==> config.mk <==
export PLATFORM = asap7
export DESIGN_NAME = gpu_line_sched
export DESIGN_NICKNAME = d
export VERILOG_FILES = /design/src/rtl/gpu_pkg.sv /design/src/rtl/gpu_tgl_sync.sv /design/src/rtl/gpu_line_sched.sv
export SDC_FILE = /design/constraint.sdc
export NUM_CORES = 1
export LEC_CHECK = 0
export ABC_AREA = 1
export ABC_CLOCK_PERIOD_IN_PS = 770
export BUFFER_PORTS_ARGS = -buffer_cell BUFx2_ASAP7_75t_R
export CELL_PAD_IN_SITES_DETAIL_PLACEMENT = 0
export CELL_PAD_IN_SITES_GLOBAL_PLACEMENT = 1
export CORE_UTILIZATION = 45
export CORNER = TC
export CTS_CLUSTER_DIAMETER = 30
export DETAILED_ROUTE_END_ITERATION = 6
export PLACE_DENSITY_LB_ADDON = 0.1
export SYNTH_ARGS = -nofsm -noshare
export SYNTH_HDL_FRONTEND = slang
export SYNTH_HIERARCHICAL = 1
export SYNTH_MINIMUM_KEEP_SIZE = 0
export SYNTH_SLANG_ARGS = --single-unit
export TNS_END_PERCENT = 5
==> constraint.sdc <==
# times in ps, capacitances in fF
create_clock -name bus_clk -period 770 [get_ports bus_clk]
set_input_delay 77 -clock bus_clk [delete_from_list [all_inputs] [get_ports bus_clk]]
set_output_delay 77 -clock bus_clk [all_outputs]
set_load 10 [all_outputs]
==> src/rtl/gpu_pkg.sv <==
// Shared encodings and default line geometry for the GPU line scheduler.
package gpu_pkg;

  // One-hot sequencer state encoding.
  typedef enum logic [3:0] {
    ST_IDLE  = 4'b0001,
    ST_START = 4'b0010,
    ST_FILL  = 4'b0100,
    ST_FLUSH = 4'b1000
  } line_state_t;

  // Default line geometry: 224 words (896 pixels) per line, visible lines 16..239.
  localparam int WORDS_PER_LINE_DEF = 224;
  localparam int VPOS_FIRST_DEF     = 16;
  localparam int VPOS_LAST_DEF      = 239;

  // Completes a word: newest pixel goes to the top lane, earlier lanes below it.
  function automatic logic [31:0] pack_word(input logic [7:0] i_top, input logic [23:0] i_low);
    return {i_top, i_low};
  endfunction

endpackage

==> src/rtl/gpu_tgl_sync.sv <==
// Brings a video-domain toggle into the bus clock domain and turns each
// toggle edge into a single-cycle event.
module gpu_tgl_sync (
  input  logic i_clk,
  input  logic i_rst,
  input  logic i_tgl,
  output logic o_evt
);

  logic r_meta;
  logic r_sync;
  logic r_prev;

  // Two-flop synchroniser followed by the edge-detect history flop.
  always_ff @(posedge i_clk or posedge i_rst) begin
    if (i_rst) begin
      r_meta <= 1'b0;
      r_sync <= 1'b0;
      r_prev <= 1'b0;
    end else begin
      r_meta <= i_tgl;
      r_sync <= r_meta;
      r_prev <= r_sync;
    end
  end

  assign o_evt = r_sync ^ r_prev;

endmodule

==> src/rtl/gpu_line_sched.sv <==
// Bus-clock line scheduler: turns video-domain line/frame toggles into
// per-line fills of the scan doubler FIFO, packing 4 pixels per word.
//
// state | meaning
// IDLE  | no line in progress, waiting for a line request
// START | one cycle: bus_eol/src_start pulse, line number latched
// FILL  | accepting pixels, emitting a word every 4th pixel
// FLUSH | one cycle: final word strobe, then pending line or idle
module gpu_line_sched
  import gpu_pkg::*;
#(
  parameter int WORDS_PER_LINE = WORDS_PER_LINE_DEF,
  parameter int VPOS_FIRST     = VPOS_FIRST_DEF,
  parameter int VPOS_LAST      = VPOS_LAST_DEF
) (
  input  logic        bus_clk,
  input  logic        bus_rst,
  input  logic        line_tgl_vid,
  input  logic        frame_tgl_vid,
  output logic        src_start,
  output logic [8:0]  src_line,
  input  logic [7:0]  pix_data,
  input  logic        pix_vld,
  output logic        pix_rdy,
  output logic        bus_eol,
  output logic [8:0]  bus_vpos,
  output logic [31:0] bus_pix_data,
  output logic        bus_pix_vld,
  output logic        ovr_err,
  input  logic        clr_err
);

  logic        w_line_evt;
  logic        w_frame_evt;

  line_state_t r_state;
  line_state_t w_state_nxt;

  logic [8:0]  r_next_line;
  logic [8:0]  w_nl_base;
  logic        r_pend;
  logic        w_pend_base;
  logic        w_pend_nxt;
  logic        r_ovr_err;
  logic        w_ovr_set;

  logic        w_line_ok;
  logic        w_accept;
  logic        w_word_done;
  logic        w_line_done;
  logic        w_enter_start;

  logic [7:0]  r_word_cnt;
  logic [1:0]  r_byte_cnt;
  logic [23:0] r_lanes;
  logic [8:0]  r_bus_vpos;
  logic [8:0]  r_src_line;
  logic [31:0] r_bus_pix_data;
  logic        r_bus_pix_vld;

  gpu_tgl_sync u_line_sync (
    .i_clk (bus_clk),
    .i_rst (bus_rst),
    .i_tgl (line_tgl_vid),
    .o_evt (w_line_evt)
  );

  gpu_tgl_sync u_frame_sync (
    .i_clk (bus_clk),
    .i_rst (bus_rst),
    .i_tgl (frame_tgl_vid),
    .o_evt (w_frame_evt)
  );

  // Next-state and request bookkeeping; a frame event is applied before a
  // same-cycle line event, so that line is taken for VPOS_FIRST.
  always_comb begin
    w_state_nxt = r_state;
    w_pend_base = r_pend & ~w_frame_evt;
    w_pend_nxt  = w_pend_base;
    w_ovr_set   = 1'b0;
    w_nl_base   = w_frame_evt ? 9'(VPOS_FIRST) : r_next_line;
    w_line_ok   = w_line_evt && (w_nl_base <= 9'(VPOS_LAST));
    w_accept    = (r_state == ST_FILL) && pix_vld;
    w_word_done = w_accept && (r_byte_cnt == 2'd3);
    w_line_done = w_word_done && (r_word_cnt == 8'(WORDS_PER_LINE - 1));

    case (r_state)
      ST_IDLE: begin
        if (w_line_ok) w_state_nxt = ST_START;
      end
      ST_START: begin
        if (w_line_ok) begin
          if (w_pend_base) w_ovr_set  = 1'b1;
          else             w_pend_nxt = 1'b1;
        end
        w_state_nxt = ST_FILL;
      end
      ST_FILL: begin
        if (w_line_ok) begin
          if (w_pend_base) w_ovr_set  = 1'b1;
          else             w_pend_nxt = 1'b1;
        end
        if (w_line_done) w_state_nxt = ST_FLUSH;
      end
      ST_FLUSH: begin
        // A request arriving on the flush cycle itself chains straight into
        // START rather than parking in IDLE with pend set.
        if (w_pend_base) begin
          w_pend_nxt  = 1'b0;
          w_state_nxt = ST_START;
          if (w_line_ok) w_ovr_set = 1'b1;
        end else if (w_line_ok) begin
          w_state_nxt = ST_START;
        end else begin
          w_state_nxt = ST_IDLE;
        end
      end
      default: begin
        w_state_nxt = ST_IDLE;
        w_pend_nxt  = 1'b0;
      end
    endcase

    w_enter_start = (w_state_nxt == ST_START);
  end

  // State register.
  always_ff @(posedge bus_clk or posedge bus_rst) begin
    if (bus_rst) r_state <= ST_IDLE;
    else         r_state <= w_state_nxt;
  end

  // Line numbering, pending request and sticky overrun (set beats clear).
  always_ff @(posedge bus_clk or posedge bus_rst) begin
    if (bus_rst) begin
      r_next_line <= 9'(VPOS_FIRST);
      r_pend      <= 1'b0;
      r_ovr_err   <= 1'b0;
    end else begin
      if (w_enter_start)    r_next_line <= w_nl_base + 9'd1;
      else if (w_frame_evt) r_next_line <= 9'(VPOS_FIRST);
      r_pend <= w_pend_nxt;
      if (w_ovr_set)    r_ovr_err <= 1'b1;
      else if (clr_err) r_ovr_err <= 1'b0;
    end
  end

  // Line latch on START entry, pixel packing and word strobe.
  always_ff @(posedge bus_clk or posedge bus_rst) begin
    if (bus_rst) begin
      r_word_cnt     <= 8'd0;
      r_byte_cnt     <= 2'd0;
      r_lanes        <= 24'd0;
      r_bus_vpos     <= 9'd0;
      r_src_line     <= 9'd0;
      r_bus_pix_data <= 32'd0;
      r_bus_pix_vld  <= 1'b0;
    end else begin
      r_bus_pix_vld <= w_word_done;
      if (w_enter_start) begin
        r_bus_vpos <= w_nl_base;
        r_src_line <= w_nl_base;
        r_word_cnt <= 8'd0;
        r_byte_cnt <= 2'd0;
      end else if (w_accept) begin
        r_byte_cnt <= r_byte_cnt + 2'd1;
        case (r_byte_cnt)
          2'd0:    r_lanes[7:0]   <= pix_data;
          2'd1:    r_lanes[15:8]  <= pix_data;
          2'd2:    r_lanes[23:16] <= pix_data;
          default: begin
            r_bus_pix_data <= pack_word(pix_data, r_lanes);
            r_word_cnt     <= r_word_cnt + 8'd1;
          end
        endcase
      end
    end
  end

  assign src_start    = (r_state == ST_START);
  assign bus_eol      = (r_state == ST_START);
  assign pix_rdy      = (r_state == ST_FILL);
  assign src_line     = r_src_line;
  assign bus_vpos     = r_bus_vpos;
  assign bus_pix_data = r_bus_pix_data;
  assign bus_pix_vld  = r_bus_pix_vld;
  assign ovr_err      = r_ovr_err;

endmodule

==> run_summary.xml, run 1 <==
<?xml version="1.0" encoding="UTF-8"?>
<metrics>
  <group name="setup_path">
    <metric name="cp-start-kind" unit="">flop</metric>
    <metric name="criticalPathCategory" unit="">flop to flop</metric>
    <metric name="critical_path.n_buffers_inverters" unit="">1</metric>
    <metric name="critical_path.top_delay_family" unit="">simple AND/OR/NAND/NOR gates</metric>
    <metric name="critical_path_required" unit="ps">816</metric>
    <metric name="crit_slowest_cell" unit="">NOR2x2_ASAP7_75t_R</metric>
    <metric name="maximum_cell_stage_delay_along_the_critical_path" unit="ps">101</metric>
    <metric name="crit_path_frequent_cell" unit="">NOR2x2_ASAP7_75t_R</metric>
    <metric name="worst_ep_arrival" unit="ps">577</metric>
    <metric name="critical_path.endpoint_type" unit="">flop</metric>
    <metric name="crit_path_max_fanout" unit="">29</metric>
    <metric name="crit_path_cell_trace" unit="">XOR2x1 &gt; NOR2x2 &gt; AND2x4 &gt; AOI21x1 &gt; NOR2x1 &gt; NOR2x2 &gt; INVx2 &gt; OAI21x1</metric>
  </group>
  <group name="placement">
    <metric name="port-buffer-count" unit="">68</metric>
    <metric name="hpwlAfterDp" unit="µm">798</metric>
    <metric name="place_congestion" unit="">0.554</metric>
    <metric name="placed_cells" unit="">671</metric>
  </group>
  <group name="final_layout">
    <metric name="finalNetCount" unit="">608</metric>
    <metric name="final_cell_count_no_fill" unit="">687</metric>
    <metric name="area_growth" unit="%">16.9</metric>
    <metric name="drive_above_1_share" unit="">0.194</metric>
    <metric name="antenna_cells_inserted" unit="">0</metric>
  </group>
  <group name="detailed_routing">
    <metric name="ant_nets" unit="">0</metric>
    <metric name="m4RoutedLength" unit="µm">78</metric>
    <metric name="violation_count_after_the_first_detailed_route_iteration" unit="">84</metric>
    <metric name="drt-wirelength-per-cell" unit="µm">1.63</metric>
    <metric name="detail_route.wirelength" unit="µm">1120</metric>
    <metric name="wl_m2" unit="µm">427</metric>
    <metric name="drt_pass1_iterations" unit="">4</metric>
    <metric name="remaining_drc_errors" unit="">0</metric>
    <metric name="num_vias" unit="">4094</metric>
    <metric name="m3_wirelength" unit="µm">556</metric>
    <metric name="post_drt_via_cell_ratio" unit="">5.96</metric>
  </group>
  <group name="clocking">
    <metric name="worst_skew_pair.late_latency" unit="ps">65</metric>
    <metric name="cts-htree-levels" unit="">3</metric>
    <metric name="ctsHoldBuffers" unit="">0</metric>
    <metric name="post_cts_resize_count" unit="">0</metric>
    <metric name="clockRootBuffer" unit="">BUFx4_ASAP7_75t_R</metric>
    <metric name="clock_sink_count" unit="">97</metric>
    <metric name="cts.repair_timing.setup_buffer_count" unit="">0</metric>
    <metric name="clkTransAtPathRegs" unit="ps">26</metric>
    <metric name="cts_tree" unit="">done</metric>
    <metric name="cts_inserted_buffers" unit="">9</metric>
    <metric name="ctsLongestPathBuffers" unit="">2</metric>
  </group>
  <group name="pwr">
    <metric name="netSwitchingFraction" unit="">0.367</metric>
    <metric name="p_sw" unit="W">0.000115</metric>
    <metric name="p_comb_frac" unit="">0.252</metric>
    <metric name="cellInternalPower" unit="W">0.000198</metric>
    <metric name="power-per-cell-area" unit="mW/mm²">3990</metric>
    <metric name="vdd.ir_drop.worst" unit="V">0.00117</metric>
    <metric name="power.leakage" unit="nW">56.4</metric>
    <metric name="seq_power_share" unit="">0.455</metric>
    <metric name="power.share.clock" unit="">0.293</metric>
  </group>
  <group name="hold_path">
    <metric name="hold_path_class" unit="">primary input to flop</metric>
  </group>
  <group name="synth">
    <metric name="synth_xor_area_frac" unit="">0.0291</metric>
    <metric name="leading_cell_types_by_total_area_after_synthesis" unit="">DFFASRHQNx1_ASAP7_75t_R 55%, NOR2x1_ASAP7_75t_R 11%, AO21x1_ASAP7_75t_R 7.3%</metric>
    <metric name="ys.warnings.count" unit="">34</metric>
    <metric name="post_synth.cell_area_avg" unit="µm²">0.150</metric>
    <metric name="synthAdderAreaFrac" unit="">0</metric>
    <metric name="synth_comb_area_leader" unit="">simple AND/OR/NAND/NOR gates</metric>
    <metric name="yosys.area_share.simple" unit="">0.205</metric>
    <metric name="synth_largest_area_cell" unit="">DFFASRHQNx1_ASAP7_75t_R</metric>
    <metric name="mappedNetlistArea" unit="µm²">67.2</metric>
    <metric name="ys_ff_latch" unit="">97</metric>
    <metric name="yosysSeqAreaShare" unit="">0.547</metric>
    <metric name="synth_compound_gate_area_share" unit="">0.131</metric>
    <metric name="postSynthCellCount" unit="">448</metric>
    <metric name="synth.lib_cells_used.distinct" unit="">30</metric>
    <metric name="yosys.area.top_type_share" unit="">0.547</metric>
  </group>
  <group name="floorplan">
    <metric name="start_util" unit="">0.465</metric>
    <metric name="core_area" unit="µm²">144</metric>
    <metric name="die_h" unit="µm">14.2</metric>
    <metric name="std_cell_rows" unit="">44</metric>
    <metric name="total_i_o_pin_count" unit="">69</metric>
    <metric name="die_area" unit="µm²">202</metric>
    <metric name="chipWidth" unit="µm">14.2</metric>
  </group>
  <group name="global_route">
    <metric name="grt_max_degree" unit="">72</metric>
    <metric name="grt_first_pass_wirelength" unit="µm">1810</metric>
    <metric name="grt_use_total" unit="">0.0714</metric>
    <metric name="number_of_global_route_vias_before_repair" unit="">3803</metric>
    <metric name="gr-total-overflow" unit="">0</metric>
  </group>
  <group name="timing">
    <metric name="share_of_the_cycle_needed_by_the_critical_path_after_routing" unit="">0.690</metric>
    <metric name="finalWorstPathRequiredPeriod" unit="ps">531</metric>
    <metric name="tightestPinTransition" unit="ps">267</metric>
    <metric name="setup_viol" unit="">0</metric>
    <metric name="fin_tns_setup" unit="ps">0</metric>
    <metric name="max_freq" unit="GHz">1.88</metric>
    <metric name="timing.clock.skew" unit="ps">4.28</metric>
    <metric name="timing_max_transition_violations_final" unit="">0</metric>
    <metric name="setup_repair_after_global_routing_missed_its_margin" unit="">no</metric>
    <metric name="final_hold_viol_count" unit="">0</metric>
    <metric name="max-slew-margin-rel" unit="">0.165</metric>
  </group>
  <group name="job">
    <metric name="max_cap_check_violation_count" unit="">0</metric>
  </group>
  <group name="outcome">
    <metric name="result_of_the_run" unit="">finished clean</metric>
  </group>
</metrics>
## state kept, by name, indices dropped and copies added (netlist names), 2 cells and up
name / flops
r_next_line: 9
r_byte_cnt: 2
r_lanes: 24
r_word_cnt: 8
r_state: 4
bus_pix_data: 32
src_line: 9
## final cells by class
type                    count  area (µm²)
flip-flops and latches     97        36.8
well taps                  88        2.57
clock inverters             1      0.0729
fillers                   808        65.8
inverters                  75        3.34
repair buffers             70        5.13
clock buffers              15        1.87
tie cells                  97        4.24
multi-input cells         244        24.5
## cells by family (layout without fill, tap and decap cells)
| group | count (synthesis) | after routing |
|---|---|---|
| flops | 97 | 97 |
| compound gates | 89 | 89 |
| xor+xnor | 12 | 12 |
| simple gates | 143 | 143 |
| buf+inv | 104 | 161 |
| other cells | 3 | 97 |
## layout by cell type, fill, tap and decap left out, drive strengths merged
master,n
DFFASRHQN,97
OA21,1
NAND3,3
NOR3,7
OAI21,23
XOR2,9
INV,76
TIEHI,97
OR3,1
AND3,9
OR4,1
AO22,2
AO21,56
AND2,8
XNOR2,3
OAI22,1
AOI21,5
OA211,1
NOR2,89
AND4,2
AND5,1
NAND2,22
BUF,85
## power groups by stage
stage	Clock (W)	Sequential, W	Combinational, W
2_1_floorplan	0	0.000145	0.0000734
3_3_place_gp	0	0.000146	0.0000786
3_5_place_dp	0	0.000146	0.0000792
4_1_cts	0.0000932	0.000143	0.0000795
5_1_grt	0.0000976	0.000144	0.0000828
6_report	0.0000916	0.000143	0.0000789
## layer usage
metal	part of all wire	vias up	track usage
M4	0.070	53	0.0211
M1	-	1554	-
M6	0	0	0
M3	0.50	171	0.144
M5	0.049	0	0.0314
M2	0.38	2316	0.155
M7	0	-	0
## synth_stat cells
| library cell | number |
|---|---|
| AO21x1_ASAP7_75t_R | 56 |
| OR4x1_ASAP7_75t_R | 1 |
| NAND2x1_ASAP7_75t_R | 18 |
| TIEHIx1_ASAP7_75t_R | 3 |
| OA21x2_ASAP7_75t_R | 1 |
| BUFx6f_ASAP7_75t_R | 2 |
| XOR2x2_ASAP7_75t_R | 7 |
| AND5x1_ASAP7_75t_R | 1 |
| NOR2x2_ASAP7_75t_R | 3 |
| OAI22x1_ASAP7_75t_R | 1 |
| AOI21x1_ASAP7_75t_R | 5 |
| BUFx12f_ASAP7_75t_R | 1 |
| INVx1_ASAP7_75t_R | 73 |
| DFFASRHQNx1_ASAP7_75t_R | 97 |
| OA211x2_ASAP7_75t_R | 1 |
| AO22x1_ASAP7_75t_R | 2 |
| INVx2_ASAP7_75t_R | 2 |
| AND2x2_ASAP7_75t_R | 7 |
| NAND2x2_ASAP7_75t_R | 4 |
| AND4x1_ASAP7_75t_R | 2 |
| NOR2x1_ASAP7_75t_R | 86 |
| AND3x1_ASAP7_75t_R | 9 |
| XOR2x1_ASAP7_75t_R | 2 |
| NOR3x1_ASAP7_75t_R | 7 |
| XNOR2x2_ASAP7_75t_R | 3 |
| NAND3x1_ASAP7_75t_R | 3 |
| BUFx2_ASAP7_75t_R | 26 |
| OAI21x1_ASAP7_75t_R | 23 |
| OR3x1_ASAP7_75t_R | 1 |
| AND2x4_ASAP7_75t_R | 1 |
## worst paths after layout
kind | endpoint | cells past startpoint | from | slack, ps
max in group asynchronous | r_state[0] | 3 | bus_rst | 592
min in group asynchronous | u_line_sync/r_meta | 2 | bus_rst | 14
max reg2reg | r_next_line[7] | 8 | u_frame_sync/r_sync | 239
max | r_next_line[7] | 8 | u_frame_sync/r_sync | 239
min reg2reg | u_frame_sync/r_sync | 1 | u_frame_sync/r_meta | 47
min | u_frame_sync/r_meta | 1 | frame_tgl_vid | 9
## per-stage QoR
step | hold WS (ps) | power (W) | cell area [µm²] | util | setup WS [ps]
2_1_floorplan | 46.6 | 0.000219 | 71.3 | - | 344
3_3_place_gp | 47.6 | 0.000225 | 76.6 | 0.531 | 246
3_5_place_dp | 48.2 | 0.000226 | 76.6 | 0.531 | 241
4_1_cts | 6.97 | 0.000315 | 78.5 | 0.544 | 237
5_1_grt | 3.40 | 0.000324 | 78.5 | 0.544 | 215
6_report | 9.13 | 0.000313 | 78.5 | 0.544 | 239
(Power assumes the default switching activity.)
==> run 2, diff against run 1 <==
ABC_CLOCK_PERIOD_IN_PS = 540   (was 770)
clock period = 540 ps   (was 770 ps; I/O delays follow)
==> run_summary.xml, run 2 (synthesis results as in run 1) <==
<?xml version="1.0" encoding="UTF-8"?>
<metrics>
  <group name="timing">
    <metric name="max-slew-margin-rel" unit="">0.329</metric>
    <metric name="final.setup.worst_slack" unit="ps">115</metric>
    <metric name="tightestPinTransition" unit="ps">215</metric>
    <metric name="setup_repair_after_global_routing_missed_its_margin" unit="">no</metric>
    <metric name="timing.clock.skew" unit="ps">4.35</metric>
    <metric name="finalWorstPathRequiredPeriod" unit="ps">425</metric>
    <metric name="setup_viol" unit="">0</metric>
    <metric name="timing_max_transition_violations_final" unit="">0</metric>
    <metric name="fin_tns_setup" unit="ps">0</metric>
    <metric name="hold-worst-slack" unit="ps">5.57</metric>
    <metric name="final_hold_viol_count" unit="">0</metric>
    <metric name="share_of_the_cycle_needed_by_the_critical_path_after_routing" unit="">0.787</metric>
    <metric name="max_freq" unit="GHz">2.35</metric>
  </group>
  <group name="final_layout">
    <metric name="fill_cells" unit="">802</metric>
    <metric name="drive_above_1_share" unit="">0.206</metric>
    <metric name="antenna_cells_inserted" unit="">0</metric>
    <metric name="mostFrequentLayoutCells" unit="">97 x DFFASRHQNx1_ASAP7_75t_R, 97 x TIEHIx1_ASAP7_75t_R, 86 x NOR2x1_ASAP7_75t_R, 74 x BUFx2_ASAP7_75t_R, 72 x INVx1_ASAP7_75t_R</metric>
    <metric name="area_growth" unit="%">18.1</metric>
    <metric name="largest_register_ff_count" unit="">32</metric>
    <metric name="finalNetCount" unit="">617</metric>
  </group>
  <group name="floorplan">
    <metric name="die_h" unit="µm">14.2</metric>
    <metric name="std_cell_rows" unit="">44</metric>
    <metric name="total_i_o_pin_count" unit="">69</metric>
    <metric name="start_util" unit="">0.465</metric>
    <metric name="die_area" unit="µm²">202</metric>
    <metric name="core_area" unit="µm²">144</metric>
    <metric name="chipWidth" unit="µm">14.2</metric>
  </group>
  <group name="placement">
    <metric name="place_congestion" unit="">0.531</metric>
    <metric name="port-buffer-count" unit="">68</metric>
    <metric name="dp_worst_setup_slack" unit="ps">114</metric>
    <metric name="hpwlAfterDp" unit="µm">807</metric>
  </group>
  <group name="pwr">
    <metric name="power-per-cell-area" unit="mW/mm²">5690</metric>
    <metric name="vdd.ir_drop.worst" unit="V">0.00192</metric>
    <metric name="seq_power_share" unit="">0.450</metric>
    <metric name="netSwitchingFraction" unit="">0.373</metric>
    <metric name="p_sw" unit="W">0.000168</metric>
    <metric name="p_comb_frac" unit="">0.256</metric>
    <metric name="power.share.clock" unit="">0.294</metric>
    <metric name="power.leakage" unit="nW">57.5</metric>
    <metric name="cellInternalPower" unit="W">0.000283</metric>
  </group>
  <group name="detailed_routing">
    <metric name="drt-wirelength-per-cell" unit="µm">1.64</metric>
    <metric name="remaining_drc_errors" unit="">0</metric>
    <metric name="ant_nets" unit="">0</metric>
    <metric name="post_drt_via_cell_ratio" unit="">5.86</metric>
    <metric name="num_vias" unit="">4082</metric>
    <metric name="violation_count_after_the_first_detailed_route_iteration" unit="">70</metric>
    <metric name="detail_route.wirelength" unit="µm">1140</metric>
    <metric name="drt_pass1_iterations" unit="">2</metric>
  </group>
  <group name="clocking">
    <metric name="clkTransAtPathRegs" unit="ps">28</metric>
    <metric name="clock_sink_count" unit="">97</metric>
    <metric name="post_cts_resize_count" unit="">0</metric>
    <metric name="ctsLongestPathBuffers" unit="">2</metric>
    <metric name="worst_skew_pair.late_latency" unit="ps">66</metric>
    <metric name="cts-htree-levels" unit="">3</metric>
    <metric name="clockRootBuffer" unit="">BUFx4_ASAP7_75t_R</metric>
    <metric name="cts_tree" unit="">done</metric>
    <metric name="cts.repair_timing.setup_buffer_count" unit="">0</metric>
    <metric name="cts_inserted_buffers" unit="">9</metric>
  </group>
  <group name="setup_path">
    <metric name="r2r_cells" unit="">10</metric>
    <metric name="crit_path_max_fanout" unit="">17</metric>
    <metric name="critical_path_required" unit="ps">591</metric>
    <metric name="worst_ep_arrival" unit="ps">476</metric>
    <metric name="critical_path.endpoint_type" unit="">flop</metric>
    <metric name="criticalPathCategory" unit="">flop to flop</metric>
    <metric name="cp-start-kind" unit="">flop</metric>
  </group>
  <group name="job">
    <metric name="max_cap_check_violation_count" unit="">0</metric>
  </group>
  <group name="global_route">
    <metric name="gr-total-overflow" unit="">0</metric>
    <metric name="grt_first_pass_wirelength" unit="µm">1840</metric>
    <metric name="grt_use_total" unit="">0.0731</metric>
    <metric name="number_of_global_route_vias_before_repair" unit="">3759</metric>
    <metric name="grt_max_degree" unit="">53</metric>
  </group>
  <group name="outcome">
    <metric name="result_of_the_run" unit="">finished clean</metric>
  </group>
  <group name="hold_path">
    <metric name="hold_path_class" unit="">primary input to async pin</metric>
  </group>
</metrics>
run 2: changes by cell type in the layout (fill, tap and decap cells not counted):
cell                previous run  this run
BUFx6f_ASAP7_75t_R             0         2
BUFx3_ASAP7_75t_R              2         3
INVx3_ASAP7_75t_R              2         4
BUFx2_ASAP7_75t_R             69        74
BUFx10_ASAP7_75t_R             0         3
BUFx8_ASAP7_75t_R              5         1
run 2: worst max-delay path: stages, from the launching register on:
cell,delay [ps]
DFFASRHQNx1_ASAP7_75t_R,71
XOR2x1_ASAP7_75t_R,42
NOR2x2_ASAP7_75t_R,24
INVx2_ASAP7_75t_R,14
NAND2x1_ASAP7_75t_R,14
AOI21x1_ASAP7_75t_R,20
AOI21x1_ASAP7_75t_R,56
NOR2x2_ASAP7_75t_R,74
INVx2_ASAP7_75t_R,60
NAND2x1_ASAP7_75t_R,18
NOR2x1_ASAP7_75t_R,13
run 2: path summary, 6_finish.rpt:
kind	start	to	slack, ps
setup / recovery	u_frame_sync/r_sync	r_word_cnt[2]	115
hold / removal	bus_rst	u_line_sync/r_prev	6
setup reg to reg	u_frame_sync/r_sync	r_word_cnt[2]	115
hold reg to reg	u_frame_sync/r_meta	u_frame_sync/r_sync	47
max in group asynchronous	bus_rst	r_next_line[1]	353
min in group bus_clk	clr_err	ovr_err	9
run 2: area by class of cell:
| type | count | area [µm²] | area share |
|---|---|---|---|
| Tap cell | 88 | 2.57 | 0.0324 |
| Tie cell | 97 | 4.24 | 0.0535 |
| Sequential cell | 97 | 36.8 | 0.464 |
| Clock inverter | 3 | 0.219 | 0.00276 |
| Inverter | 75 | 3.34 | 0.0421 |
| Multi-Input combinational cell | 244 | 24.5 | 0.309 |
| Clock buffer | 13 | 1.71 | 0.0215 |
| Timing Repair Buffer | 79 | 5.95 | 0.0750 |
run 2: through the flow:
stage,utilization,cell area [µm²],total power [W],cells
3_5_place_dp,0.533,77.0,0.000323,674
4_1_cts,0.549,79.3,0.000454,696
5_1_grt,0.549,79.3,0.000466,696
3_3_place_gp,0.533,77.0,0.000323,674
6_report,0.549,79.3,0.000451,696
2_1_floorplan,-,71.3,0.000312,542
run 2: power groups by stage:
| stage | Sequential (W) | Combinational (W) | Clock [W] |
|---|---|---|---|
| floorplan | 0.000207 | 0.000105 | 0 |
| global placement | 0.000208 | 0.000114 | 0 |
| detailed placement | 0.000208 | 0.000115 | 0 |
| CTS | 0.000203 | 0.000116 | 0.000135 |
| global route | 0.000204 | 0.000121 | 0.000141 |
| finish | 0.000203 | 0.000116 | 0.000132 |
run 2: layer usage:
layer / up-vias / track usage / routed length, µm
M7: - / 0 / 0
M5: 0 / 0.0305 / 49
M3: 173 / 0.148 / 573
M1: 1573 / - / -
M6: 0 / 0 / 0
M2: 2286 / 0.158 / 439
M4: 50 / 0.0227 / 78
run 2: timing repair:
action,CTS,global route
hold buffers,6,0
endpoints found under the setup margin,0,0
hold endpoints to repair,9,0
